This design was run with a modified .lib file in place of the original IHP SG13G2 PDK's. Gate delays, capacitances and power were changed (see the excerpt below), so these are not the results of the original IHP SG13G2. The PDK's .lef, .gds and wire RC files are unchanged.

[config.mk]
export PLATFORM = ihp-sg13g2
export DESIGN_NAME = register_file_flat
export DESIGN_NICKNAME = d
export VERILOG_FILES = /design/src/rtl/register_file_if.sv /design/src/rtl/register_file.sv /design/src/flat_wrapper.sv
export SDC_FILE = /design/constraint.sdc
export NUM_CORES = 2
export LEC_CHECK = 0
export ABC_AREA = 1
export BUFFER_PORTS_ARGS = -buffer_cell sg13g2_buf_2
export CAP_MARGIN = 0
export CORE_MARGIN = 20
export CORE_UTILIZATION = 50
export CTS_CLUSTER_SIZE = 8
export DETAILED_ROUTE_END_ITERATION = 10
export LIB_FILES = /design/modified/sg13g2_stdcell_typ_1p20V_25C.lib
export PLACE_DENSITY = 0.73
export SYNTH_ARGS = -nofsm -noshare
export SYNTH_HDL_FRONTEND = slang
export SYNTH_SLANG_ARGS = --single-unit
[constraint.sdc]
create_clock -name clk -period 5.8 [get_ports clk]
set_clock_uncertainty 0.05 [all_clocks]
set_input_delay 0.87 -clock clk [delete_from_list [all_inputs] [get_ports clk]]
set_output_delay 0.87 -clock clk [all_outputs]
set_load 0.02 [all_outputs]
[src/rtl/register_file_if.sv]
// Register-file access bus: two combinational read ports, one write port, plus the externally owned R15 value.
interface register_file_if #(
    parameter int DATA_WIDTH = 32
);
    logic                  WE3;
    logic [3:0]            A1;
    logic [3:0]            A2;
    logic [3:0]            A3;
    logic [DATA_WIDTH-1:0] WD3;
    logic [DATA_WIDTH-1:0] R15;
    logic [DATA_WIDTH-1:0] RD1;
    logic [DATA_WIDTH-1:0] RD2;

    modport master (
        output WE3, A1, A2, A3, WD3, R15,
        input  RD1, RD2
    );

    modport slave (
        input  WE3, A1, A2, A3, WD3, R15,
        output RD1, RD2
    );
endinterface

[src/rtl/register_file.sv]
// ARMv4 register file: R0..R14 stored, R15 (PC+8) taken from the bus, two async reads, one sync write.
// Optional macro REGFILE_WRITE_BYPASS_EN forwards WD3 to a read port addressing the register being written.
module register_file #(
    parameter int DATA_WIDTH = 32
) (
    input  logic           clk,
    input  logic           rst,
    register_file_if.slave rf
);
    localparam int NUM_REGS = 15;

    logic [DATA_WIDTH-1:0] regs_q [0:NUM_REGS-1];
    logic [DATA_WIDTH-1:0] regs_d [0:NUM_REGS-1];
    logic [DATA_WIDTH-1:0] rd1_s;
    logic [DATA_WIDTH-1:0] rd2_s;
    logic                  wr_en_s;

    // Address 15 is the PC, owned by fetch, so it is never a write target.
    assign wr_en_s = rf.WE3 && (rf.A3 != 4'd15);

    // Next-state: only the addressed register picks up WD3.
    always_comb begin
        for (int i = 0; i < NUM_REGS; i++) begin
            if (wr_en_s && (rf.A3 == 4'(i))) begin
                regs_d[i] = rf.WD3;
            end else begin
                regs_d[i] = regs_q[i];
            end
        end
    end

    // Storage update; reset wins over any write in the same cycle.
    always_ff @(posedge clk) begin
        for (int i = 0; i < NUM_REGS; i++) begin
            if (rst) begin
                regs_q[i] <= {DATA_WIDTH{1'b0}};
            end else begin
                regs_q[i] <= regs_d[i];
            end
        end
    end

    // Read muxes: start from R15 and override with a stored register when the address matches.
    always_comb begin
        rd1_s = rf.R15;
        rd2_s = rf.R15;
        for (int i = 0; i < NUM_REGS; i++) begin
            if (rf.A1 == 4'(i)) begin
                rd1_s = regs_q[i];
            end else begin
                rd1_s = rd1_s;
            end
            if (rf.A2 == 4'(i)) begin
                rd2_s = regs_q[i];
            end else begin
                rd2_s = rd2_s;
            end
        end
`ifdef REGFILE_WRITE_BYPASS_EN
        if (wr_en_s && !rst && (rf.A1 == rf.A3)) begin
            rd1_s = rf.WD3;
        end else begin
            rd1_s = rd1_s;
        end
        if (wr_en_s && !rst && (rf.A2 == rf.A3)) begin
            rd2_s = rf.WD3;
        end else begin
            rd2_s = rd2_s;
        end
`endif
    end

    assign rf.RD1 = rd1_s;
    assign rf.RD2 = rd2_s;
endmodule

[src/flat_wrapper.sv]
// flat-port wrapper written by rule: the top's interface ports become plain ports
module register_file_flat 
#(
    parameter int DATA_WIDTH = 32
)
  (clk, rst, rf_WE3, rf_A1, rf_A2, rf_A3, rf_WD3, rf_R15, rf_RD1, rf_RD2);
  register_file_if #(.DATA_WIDTH(DATA_WIDTH)) rf_i ();
  input  logic clk;
  input  logic rst;
  input wire logic [$bits(rf_i.WE3)-1:0] rf_WE3;
  input wire logic [$bits(rf_i.A1)-1:0] rf_A1;
  input wire logic [$bits(rf_i.A2)-1:0] rf_A2;
  input wire logic [$bits(rf_i.A3)-1:0] rf_A3;
  input wire logic [$bits(rf_i.WD3)-1:0] rf_WD3;
  input wire logic [$bits(rf_i.R15)-1:0] rf_R15;
  output wire logic [$bits(rf_i.RD1)-1:0] rf_RD1;
  output wire logic [$bits(rf_i.RD2)-1:0] rf_RD2;
  assign rf_i.WE3 = rf_WE3;
  assign rf_i.A1 = rf_A1;
  assign rf_i.A2 = rf_A2;
  assign rf_i.A3 = rf_A3;
  assign rf_i.WD3 = rf_WD3;
  assign rf_i.R15 = rf_R15;
  assign rf_RD1 = rf_i.RD1;
  assign rf_RD2 = rf_i.RD2;
  register_file #(.DATA_WIDTH(DATA_WIDTH)) u_core (.clk(clk), .rst(rst), .rf(rf_i));
endmodule
[ihp-sg13g2_excerpts/config.mk]
# Some lines of ihp-sg13g2/config.mk
# The design's config.mk overrides what is set with ?=.
export DONT_USE_CELLS += \
sg13g2_lgcp_1 \
sg13g2_sighold \
sg13g2_slgcp_1 \
sg13g2_dfrbp_2
export MIN_ROUTING_LAYER    ?= Metal2
export MAX_ROUTING_LAYER    ?= Metal5
[ihp-sg13g2_excerpts/tech.lef]
# Some lines of ihp-sg13g2/lef/sg13g2_tech.lef
LAYER Metal1
  TYPE ROUTING ;
  DIRECTION HORIZONTAL ;
  PITCH 0.42 ;
  WIDTH 0.16 ;
END Metal1
LAYER Metal2
  TYPE ROUTING ;
  DIRECTION VERTICAL ;
  PITCH 0.48 ;
  WIDTH 0.20 ;
END Metal2
LAYER Metal3
  TYPE ROUTING ;
  DIRECTION HORIZONTAL ;
  PITCH 0.42 ;
  WIDTH 0.20 ;
END Metal3
LAYER Metal4
  TYPE ROUTING ;
  DIRECTION VERTICAL ;
  PITCH 0.48 ;
  WIDTH 0.20 ;
END Metal4
LAYER Metal5
  TYPE ROUTING ;
  DIRECTION HORIZONTAL ;
  PITCH 0.42 ;
  WIDTH 0.20 ;
END Metal5
# Some lines of ihp-sg13g2/lef/sg13g2_stdcell.lef
SITE CoreSite
  CLASS CORE ;
  SIZE 0.48 BY 3.78 ;
END CoreSite
[ihp-sg13g2_excerpts/setRC.tcl]
# Some lines of ihp-sg13g2/setRC.tcl
# Resistance in kohm and capacitance in pF, per um of wire. Final timing uses extracted values instead.
set_layer_rc -layer Metal2 -resistance 2.53519E-03 -capacitance 1.69121E-04
set_layer_rc -layer Metal3 -resistance 1.54329E-03 -capacitance 1.82832E-04
set_layer_rc -layer Metal4 -resistance 6.31424E-04 -capacitance 1.66454E-04
set_layer_rc -layer Metal5 -resistance 6.84051E-04 -capacitance 8.57431E-05
set_wire_rc -signal -resistance 2.07259E-03 -capacitance 1.73072E-04
set_wire_rc -clock -resistance 2.48603E-03 -capacitance 1.44812E-04
[ihp-sg13g2_excerpts/modified/cells.lib]
/* Modified .lib (not the original IHP SG13G2 values) */
/* Excerpt of the modified library that the flow read. It holds, for a selection of cell families,
   the type with the most instances after synthesis. It also covers part of the worst setup path
   after synthesis. Delay tables are given for some arcs of that path, cut to the rows and columns
   near its slews and loads. The other tables are samples, cut to their first index points. Other
   cells, attributes and tables are omitted. */
/* /design/modified/sg13g2_stdcell_typ_1p20V_25C.lib (modified) */
library (sg13g2_stdcell_typ_1p20V_25C) {
  delay_model : table_lookup;
  capacitive_load_unit (1,pf);
  leakage_power_unit : "1pW";
  time_unit : "1ns";
  voltage_unit : "1V";
  nom_voltage : 1.2;
  power_lut_template (POWER_7x7ds1) {
    variable_1 : input_transition_time;
    variable_2 : total_output_net_capacitance;
  }
  lu_table_template (TIMING_DELAY_7x7ds1) {
    variable_1 : input_net_transition;
    variable_2 : total_output_net_capacitance;
  }
  power_lut_template (passive_POWER_7x1ds1) {
    variable_1 : input_transition_time;
  }
  cell (sg13g2_a21oi_1) {
    area : 9.072;
    cell_leakage_power : 101.885;
    pin (Y) {
      direction : "output";
      function : "!((A1*A2)+B1)";
      timing () {
        related_pin : "A1";
        timing_sense : negative_unate;
        timing_type : combinational;
        cell_rise (TIMING_DELAY_7x7ds1) {
          index_1 ("0.0186, 0.0966");
          index_2 ("0.001, 0.0234, 0.039");
          values ( \
            "0.068958, 0.262693, 0.395042", \
            "0.106792, 0.310408, 0.44338" \
          );
        }
      }
      internal_power () {
        related_pin : "B1";
        rise_power (POWER_7x7ds1) {
          index_1 ("0.0186, 0.0966");
          index_2 ("0.001, 0.0234");
          values ( \
            "0.00266778, 0.00320006", \
            "0.00259707, 0.00290401" \
          );
        }
      }
    }
    pin (A1) {
      direction : "input";
      capacitance : 0.00319476;
    }
    pin (A2) {
      direction : "input";
      capacitance : 0.00323246;
    }
    pin (B1) {
      direction : "input";
      capacitance : 0.00305099;
    }
  }
  cell (sg13g2_and2_1) {
    area : 9.072;
    cell_leakage_power : 143.114;
    pin (X) {
      direction : "output";
      function : "(A*B)";
      timing () {
        related_pin : "A";
        timing_sense : positive_unate;
        timing_type : combinational;
        cell_rise (TIMING_DELAY_7x7ds1) {
          index_1 ("0.0186, 0.0966, 0.174");
          index_2 ("0.001, 0.0234");
          values ( \
            "0.109391, 0.222885", \
            "0.162504, 0.277604", \
            "0.197358, 0.313822" \
          );
        }
      }
    }
    pin (A) {
      direction : "input";
      capacitance : 0.00322905;
    }
    pin (B) {
      direction : "input";
      capacitance : 0.00322087;
    }
  }
  cell (sg13g2_buf_1) {
    area : 7.2576;
    cell_leakage_power : 105.904;
    pin (X) {
      direction : "output";
      function : "A";
    }
    pin (A) {
      direction : "input";
      capacitance : 0.00210495;
    }
  }
  cell (sg13g2_buf_8) {
    area : 23.5872;
    pin (X) {
      direction : "output";
      function : "A";
      timing () {
        related_pin : "A";
        timing_sense : positive_unate;
        timing_type : combinational;
        cell_fall (TIMING_DELAY_7x7ds1) {
          index_1 ("0.0186, 0.0966");
          index_2 ("0.001, 0.1872");
          values ( \
            "0.0636712, 0.12987", \
            "0.1012, 0.168621" \
          );
        }
      }
    }
    pin (A) {
      direction : "input";
      capacitance : 0.00796618;
    }
  }
  cell (sg13g2_dfrbpq_1) {
    area : 48.9888;
    cell_leakage_power : 520.726;
    pin (Q) {
      direction : "output";
      function : "IQ";
      timing () {
        related_pin : "CLK";
        timing_sense : non_unate;
        timing_type : rising_edge;
        cell_rise (TIMING_DELAY_7x7ds1) {
          index_1 ("0.0186, 0.0966");
          index_2 ("0.001, 0.0234, 0.039");
          values ( \
            "0.257915, 0.365567, 0.437039", \
            "0.319907, 0.428508, 0.500171" \
          );
        }
      }
    }
    pin (CLK) {
      direction : "input";
      capacitance : 0.00249271;
      internal_power () {
        rise_power (passive_POWER_7x1ds1) {
          index_1 ("0.0186, 0.0966, 0.174");
          values ( \
            "0.0140294, 0.0135388, 0.0135724" \
          );
        }
      }
    }
    pin (D) {
      direction : "input";
      capacitance : 0.00127766;
    }
    pin (RESET_B) {
      direction : "input";
      capacitance : 0.00457799;
    }
    ff (IQ,IQN) {
      clear : "RESET_B'";
      clocked_on : "CLK";
      next_state : "D";
    }
  }
  cell (sg13g2_inv_1) {
    area : 5.4432;
    cell_leakage_power : 73.0837;
    pin (Y) {
      direction : "output";
      function : "!(A)";
      timing () {
        related_pin : "A";
        timing_sense : negative_unate;
        timing_type : combinational;
        cell_rise (TIMING_DELAY_7x7ds1) {
          index_1 ("0.0186, 0.0966, 0.174");
          index_2 ("0.001, 0.0234");
          values ( \
            "0.0238551, 0.0984804", \
            "0.0462067, 0.14776", \
            "0.0573728, 0.186795" \
          );
        }
      }
    }
    pin (A) {
      direction : "input";
      capacitance : 0.00378503;
    }
  }
  cell (sg13g2_nand2_1) {
    area : 7.2576;
    cell_leakage_power : 101.557;
    pin (Y) {
      direction : "output";
      function : "!(A*B)";
    }
    pin (A) {
      direction : "input";
      capacitance : 0.00383829;
    }
    pin (B) {
      direction : "input";
      capacitance : 0.0039609;
    }
  }
  cell (sg13g2_nand2_2) {
    area : 10.8864;
    pin (Y) {
      direction : "output";
      function : "!(A*B)";
      timing () {
        related_pin : "B";
        timing_sense : negative_unate;
        timing_type : combinational;
        cell_fall (TIMING_DELAY_7x7ds1) {
          index_1 ("0.174, 0.3294");
          index_2 ("0.001, 0.0468");
          values ( \
            "0.0862861, 0.246078", \
            "0.106674, 0.309271" \
          );
        }
      }
    }
    pin (A) {
      direction : "input";
      capacitance : 0.00743685;
    }
    pin (B) {
      direction : "input";
      capacitance : 0.00759846;
    }
  }
  cell (sg13g2_nor2_2) {
    area : 10.8864;
    pin (Y) {
      direction : "output";
      function : "!(A+B)";
      timing () {
        related_pin : "A";
        timing_sense : negative_unate;
        timing_type : combinational;
        cell_fall (TIMING_DELAY_7x7ds1) {
          index_1 ("0.0186, 0.0966, 0.174");
          index_2 ("0.001, 0.0234, 0.039");
          values ( \
            "0.0262457, 0.0564068, 0.0759138", \
            "0.0542678, 0.102082, 0.126196", \
            "0.0700287, 0.132965, 0.163262" \
          );
        }
      }
    }
    pin (A) {
      direction : "input";
      capacitance : 0.00737022;
    }
    pin (B) {
      direction : "input";
      capacitance : 0.00711749;
    }
  }
  cell (sg13g2_nor2b_2) {
    area : 12.7008;
    cell_leakage_power : 190.557;
    pin (Y) {
      direction : "output";
      function : "!(A+!B_N)";
      timing () {
        related_pin : "A";
        timing_sense : negative_unate;
        timing_type : combinational;
        cell_rise (TIMING_DELAY_7x7ds1) {
          index_1 ("0.0186, 0.0966");
          index_2 ("0.001, 0.0468");
          values ( \
            "0.0341013, 0.185279", \
            "0.0569489, 0.22449" \
          );
        }
        cell_fall (TIMING_DELAY_7x7ds1) {
          index_1 ("0.0186, 0.0966");
          index_2 ("0.001, 0.0468, 0.078");
          values ( \
            "0.0222579, 0.0845952, 0.124643", \
            "0.043618, 0.135877, 0.179183" \
          );
        }
      }
    }
    pin (A) {
      direction : "input";
      capacitance : 0.007203;
    }
    pin (B_N) {
      direction : "input";
      capacitance : 0.0034042;
    }
  }
  cell (sg13g2_nor3_2) {
    area : 16.3296;
    pin (Y) {
      direction : "output";
      function : "!(A+B+C)";
      timing () {
        related_pin : "C";
        timing_sense : negative_unate;
        timing_type : combinational;
        cell_rise (TIMING_DELAY_7x7ds1) {
          index_1 ("0.0186, 0.0966");
          index_2 ("0.001, 0.0468");
          values ( \
            "0.0513907, 0.281414", \
            "0.0771754, 0.313951" \
          );
        }
      }
    }
    pin (A) {
      direction : "input";
      capacitance : 0.00731481;
    }
    pin (B) {
      direction : "input";
      capacitance : 0.00730479;
    }
    pin (C) {
      direction : "input";
      capacitance : 0.00707625;
    }
  }
  cell (sg13g2_o21ai_1) {
    area : 9.072;
    cell_leakage_power : 119.042;
    pin (Y) {
      direction : "output";
      function : "!((A1+A2)*B1)";
      timing () {
        related_pin : "A2";
        timing_sense : negative_unate;
        timing_type : combinational;
        cell_rise (TIMING_DELAY_7x7ds1) {
          index_1 ("0.0186, 0.0966");
          index_2 ("0.001, 0.0234");
          values ( \
            "0.0561444, 0.207709", \
            "0.0843815, 0.241912" \
          );
        }
      }
      internal_power () {
        related_pin : "B1";
        rise_power (POWER_7x7ds1) {
          index_1 ("0.0186, 0.0966, 0.174");
          index_2 ("0.001, 0.0234, 0.039");
          values ( \
            "0.00193328, 0.00251954, 0.00251084", \
            "0.0017582, 0.0022501, 0.00229459", \
            "0.00192746, 0.00208497, 0.00224063" \
          );
        }
      }
    }
    pin (A1) {
      direction : "input";
      capacitance : 0.00414701;
    }
    pin (A2) {
      direction : "input";
      capacitance : 0.00410894;
    }
    pin (B1) {
      direction : "input";
      capacitance : 0.00394784;
    }
  }
  cell (sg13g2_tiehi) {
    area : 7.2576;
    cell_leakage_power : 78.3892;
    pin (L_HI) {
      direction : "output";
      function : "1";
    }
  }
}
(results with the modified .lib)
# Word level (Yosys, flattened, before mapping)
# Memories as Yosys holds them, arrays and structs flattened.
# Cells that the tools add are included.
# op_classes
mux	63
n_eq_ne	43
bitwise	15
n_reduce_logical	19
# op_table
cell	count
32-bit 2-to-1 mux	60
4-bit == test, second input constant	21
4-bit by 3-bit == test with 1-bit output, second input constant	12
4-bit by 2-bit == test with 1-bit output, second input constant	6
1-bit logical AND	16
1-bit OR	15
4-bit by 1-bit == test with 1-bit output, second input constant	3
4-bit zero test	3
4-bit != test, second input constant	1
1-bit 2-to-1 mux	3
# word_totals
out_inout_bits	64
ff_bits	0
ramBits	480
in_bits	79
mem_count	1
# memory_table
memory	words	width	rd	rd_clocked_by_memory_dff	wr	line	text
u_core.regs_q	15	32	15	0	15	register_file.sv:12	logic [DATA_WIDTH-1:0] regs_q [0:NUM_REGS-1];

# Logic depth before layout (Yosys ltp)
# depth
depth_word	16
ltp_mapped	23
mapped_depth_nobuf	21

# Worst setup path after synthesis
# Ideal clock, no wire load.
# synth_path
path_type	input -> output
start	input rf_A2[3]
end	output rf_RD2[26]
cell_stages	21
path_buffers	4
setup_slack_ns	2.368
t_arrival_ns	2.512
t_required_ns	4.880
path_cell_list	buf_16 -> nor2_2 -> nand2_2 -> buf_8 -> buf_16 -> buf_16 -> o21ai_1 -> nor2_2 -> nor2_2 -> nor2_2 -> nor2_2 -> nor2b_2 -> nor2b_2 -> nor2_2 -> nor3_2 -> nor3_2 -> nor2b_2 -> nor2b_2 -> nor2b_2 -> nor2b_2 -> o21ai_1
# synth_via
elab_chain_len	16
# synth_lines
item	line	text
start: declaration	flat_wrapper.sv:12	input wire logic [$bits(rf_i.A2)-1:0] rf_A2;
4-bit zero test	register_file.sv:53	if (rf.A2 == 4'(i)) begin
32-bit 2-to-1 mux (14 in series)	register_file.sv:53	
32-bit 2-to-1 mux (*)	register_file.sv:53	
end: declaration	flat_wrapper.sv:17	output wire logic [$bits(rf_i.RD2)-1:0] rf_RD2;
# Every way passes the cells marked *; elsewhere a longest branch is shown, timed or not.

# Worst setup path after layout
# layout_path
start	input rf_A1[2]
end	output rf_RD1[24]
# layout_via
elab_chain_len	16
# layout_lines
item	line	text
start: declaration	flat_wrapper.sv:11	input wire logic [$bits(rf_i.A1)-1:0] rf_A1;
4-bit zero test	register_file.sv:48	if (rf.A1 == 4'(i)) begin
32-bit 2-to-1 mux (14 in series)	register_file.sv:48	
32-bit 2-to-1 mux (*)	register_file.sv:48	
end: declaration	flat_wrapper.sv:16	output wire logic [$bits(rf_i.RD1)-1:0] rf_RD1;
# Marks and branches as above.

# Cells and area after synthesis, for the excerpt's cell types
# synth_cells_by_type
cell	count	area_um2
a21oi_1	884	8019.6
o21ai_1	824	7475.3
dfrbpq_1	480	23514.6
nor2b_2	414	5258.1
inv_1	395	2150.1
nor2_2	290	3157.1
buf_1	216	1567.6
nor3_2	125	2041.2
nand2_1	124	899.9
nand2_2	31	337.5
buf_8	28	660.4
and2_1	2	18.1
tiehi	1	7.3
types not in the excerpt (17)	513	8687.3
all cells	4327	63794.3

# Cell delays on the worst setup path before layout
# Ideal clock, no wire load.
# synth_launch
path_type	input -> output
input_arrival_ns	0.8700
# synth_arcs
cell	pins	edges	input_slew_ns	output_load_pF	cell_delay_ns	t_out_ns
buf_16	A -> X	fall -> fall	0.0000	0.0188	0.0580	0.9280
nor2_2	A -> Y	fall -> rise	0.0191	0.0390	0.1685	1.0965
nand2_2	B -> Y	rise -> fall	0.1953	0.0078	0.1138	1.2103
buf_8	A -> X	fall -> fall	0.0678	0.0725	0.1131	1.3234
buf_16	A -> X	fall -> fall	0.0440	0.0622	0.0870	1.4104
buf_16	A -> X	fall -> fall	0.0286	0.0388	0.0754	1.4857
o21ai_1	A2 -> Y	fall -> rise	0.0238	0.0073	0.1008	1.5866
nor2_2	A -> Y	rise -> fall	0.1055	0.0069	0.0692	1.6558
nor2_2	B -> Y	fall -> rise	0.0427	0.0073	0.0641	1.7199
nor2_2	B -> Y	rise -> fall	0.0583	0.0069	0.0438	1.7638
nor2_2	B -> Y	fall -> rise	0.0329	0.0074	0.0611	1.8248
nor2b_2	A -> Y	rise -> fall	0.0563	0.0070	0.0427	1.8675
nor2b_2	A -> Y	fall -> rise	0.0332	0.0073	0.0596	1.9271
nor2_2	B -> Y	rise -> fall	0.0560	0.0069	0.0429	1.9700
nor3_2	C -> Y	fall -> rise	0.0425	0.0073	0.0912	2.0612
nor3_2	C -> Y	rise -> fall	0.0944	0.0070	0.0587	2.1200
nor2b_2	A -> Y	fall -> rise	0.0406	0.0074	0.0623	2.1823
nor2b_2	A -> Y	rise -> fall	0.0579	0.0070	0.0432	2.2254
nor2b_2	A -> Y	fall -> rise	0.0333	0.0074	0.0600	2.2854
nor2b_2	A -> Y	rise -> fall	0.0564	0.0039	0.0374	2.3228
o21ai_1	A2 -> Y	fall -> rise	0.0281	0.0200	0.1888	2.5116
# synth_capture
t_arrival_ns	2.5116
t_required_ns	4.8800
setup_slack_ns	2.3684

(results with the modified .lib)
==> summary.txt <==
CTS
  – CTS H-tree depth: 4
  – Setup Buffers After CTS: 0
  – Clk sinks: 480
  – CTS Buf Count: 77
  – Post-CTS sizing: 0
  – CTS tree: built
  – Root Buffer Master: buf_16
  – Cts-stage hold buffer count: 0
  – Clock Pin Slew Worst Setup and Hold Paths: 0.02 ns
  – CTS max path bufs: 3
  – Worst-Skew Late Latency: 0.32 ns

Routing
  – 1st-iter DRT viols: 1554
  – DRT Wirelength: 129000 um
  – WL/cell: 25.00 um
  – Remaining antenna violation count after routing: 0
  – Via density: 5.794
  – Vias: 29.91k
  – Drt pass-1 iters: 5
  – DR DRC count: 0

Global routing
  – First-pass GRT wire length: 199700 um
  – Gr usage total: 10.44%
  – Largest net degree at the start of global routing: 17
  – Antenna violations before repair: 0
  – Total grt overflow: 0
  – Number of global-route vias before repair: 29.95k

Worst setup path
  – CP Buf/Inv Count: 6
  – CP arrival: 3.82 ns
  – Worst-path fanout max: 8
  – Critical Path RT: 4.88 ns
  – Worst reg-to-reg setup slack: 4.93 ns
  – Slowest library cell on the worst path: nand2_2
  – CP startpoint kind: primary input
  – Crit-path cells: buf_2 > nor2_2 > nand2_2 > buf_1 > buf_1 > buf_1 > buf_1 > o21ai_1 > nor2_2 > nor3_2 > nor3_2 > nor2b_2 > nor2b_2 > nor2_2 > nor2_1 > nor2_2 > nor2_2 > nor2b_2 > nor2b_1 > nor2b_2 > nor2b_2 > o21ai_1 > buf_2
  – CP max stage delay: 0.35 ns
  – FF-to-FF path depth: 2
  – Worst Setup End Kind: primary output
  – Reg2reg start: u_core.regs_q[1][161]$_SDFFE_PP0P_
  – Largest delay contributor family on the critical path: simple AND/OR/NAND/NOR gates
  – Capture point of the worst reg-to-reg path: u_core.regs_q[1][161]$_SDFFE_PP0P_
  – WS Path Type: in2out

Final layout
  – Share of layout cells above drive strength 1: 21.60%
  – Post-layout net count: 5239
  – Layout Area Growth over Synthesis: 6.815%
  – Reg with most FFs: u_core.regs_q
  – Max reg flops: 480
  – Post-layout util: 54.35%
  – Diode count: 0
  – Top flop regs: u_core.regs_q (480)

Status
  – Status: complete, but fails checks
  – Failing checks: fanout limit

Floorplan
  – Num ports: 143
  – Rows: 93
  – Core area: 125400 sq um
  – DIE AREA: 157800 sq um
  – Initial cell density of the core: 50.88%
  – Num tapcells: 0
  – Die X: 397.2 um
  – Die Span Y: 397.2 um

STA
  – Worst-Margin Slew: 0.6838 ns
  – TNS Setup: 0 ns
  – RSZ-0062 raised after global routing: no
  – Max_slew headroom: 72.73%
  – Tmin final: 4.736 ns
  – # setup viols final: 0
  – Max-fanout violation count: 1
  – Final period utilization: 81.66%
  – Final Hold Viols: 0
  – Fmax achieved: 211.1 MHz
  – Max Slew Vio Count: 0

Logic synthesis
  – Post-synthesis register bit count: 480
  – Post-synth design cell area: 63790 sq um
  – Cell type with the largest total area after synthesis: dfrbpq_1
  – Synth top area share: 36.86%
  – Syn avg cell area: 14.74 sq um
  – Synth Instances: 4327
  – Synth area leaders: dfrbpq_1, a21oi_1, o21ai_1
  – Distinct cell type count after synthesis: 30
  – Synth warnings: 2
  – Sequential area share after synthesis: 36.86%

Power and ir drop
  – Power Dens Cells: 140.5 nW/um^2
  – Peak VDD IR: 0.002914 V
  – Leakage: 4995 nW

Min path
  – Worst hold path class: reg2reg
  – Hold path depth: 2
  – Hold EP: u_core.regs_q[0][164]$_SDFFE_PP0P_
  – Worst Hold Launch: u_core.regs_q[0][164]$_SDFFE_PP0P_

Placement
  – Port bufs: 142
  – Final Wtd Congestion: 0.5233
  – DP Wirelength: 105900 um

Run
  – Max Cap Viol: 0
routing by layer:
metal   global-route usage, %  routed length (um)  up-vias  part of all wire, %
Metal2                  24.25               63960    13430                   50
Metal5                      0                   0        -                    0
Metal1                      -                   -    15810                    -
Metal3                  18.02               61190      663                   47
Metal4                0.04769                3901        0                  3.0
per-stage QoR:
step           area (sq um)  hold WS [ns]  cells  power (mW)  setup WS [ns]
6_report              68140        0.4459   5162       9.572          1.064
3_5_place_dp          64470        0.4292   5081       7.039          1.026
4_1_cts               68140        0.4415   5162       9.575          1.028
5_1_grt               68140        0.4650   5162       9.817         0.7866
2_1_floorplan         67270        0.4084   4806       6.816          2.368
3_3_place_gp          64470        0.4247   5081       7.020          1.117
Yosys cell counts (all sizes together):
master and count:
a21o 1, a21oi 893, and2 2, and3 1, buf 393, dfrbpq 480, dlygate4sd1 1, dlygate4sd2 10
inv 415, nand2 155, nand2b 7, nand3 8, nor2 528, nor2b 470, nor3 138, o21ai 824
tiehi 1
cells in the final DEF (no fill, tap or decap), types with 6 or more instances in the layout:
| cell | Yosys | final |
|---|---|---|
| a21oi_2 | 9 | 9 |
| buf_1 | 216 | 534 |
| a21oi_1 | 884 | 884 |
| nor3_2 | 125 | 125 |
| nand2_1 | 124 | 124 |
| nor2b_2 | 414 | 414 |
| dfrbpq_1 | 480 | 480 |
| nand2_2 | 31 | 31 |
| inv_4 | 6 | 6 |
| tiehi | 1 | 480 |
| buf_16 | 115 | 81 |
| nand2b_1 | 7 | 7 |
| o21ai_1 | 824 | 824 |
| inv_1 | 395 | 395 |
| nor2_2 | 290 | 290 |
| buf_2 | 19 | 145 |
| nor3_1 | 13 | 13 |
| nand3_1 | 8 | 8 |
| inv_2 | 7 | 7 |
| nor2_1 | 238 | 238 |
| nor2b_1 | 56 | 56 |
where the power goes:
part | total, mW | switching [mW] | internal (mW)
combinational | 1.16 | 0.738 | 0.424
sequential | 5.84 | 0.0309 | 5.81
clock | 2.57 | 0.982 | 1.58
total | 9.57 | 1.75 | 7.82
cells by family (layout without fill, tap and decap cells):
logic type	Yosys count	in the layout	synth area share, %
AOI/OAI and AO/OA	1718	1718	24.51
and+or+nand+nor	1309	1309	22.28
buffers and inverters	819	1175	16.33
DFF	480	480	36.86
other	1	480	0.01138
worst max path at each step:
stage	cells after the start	startpoint	end
after floorplan	21	rf_A2[3]	rf_RD2[26]
after global placement	23	rf_A1[2]	rf_RD1[24]
after detailed placement	23	rf_A1[2]	rf_RD1[23]
after CTS	23	rf_A1[2]	rf_RD1[23]
after global routing	23	rf_A1[2]	rf_RD1[24]
final	23	rf_A1[2]	rf_RD1[24]
final cells by class:
cell class	count	area (sq um)
Sequential cell	480	23510
Inverter	415	2426
Timing Repair Buffer	679	5191
Tie cell	480	3484
Clock buffer	81	3674
Multi-Input combinational cell	3027	29850
Fill cell	7158	57230
worst reg2reg max path: stages, from the launching register on:
cell and delay (ns):
dfrbpq_1 0.35, o21ai_1 0.10, a21oi_1 0.13
(Power assumes the default switching activity.)
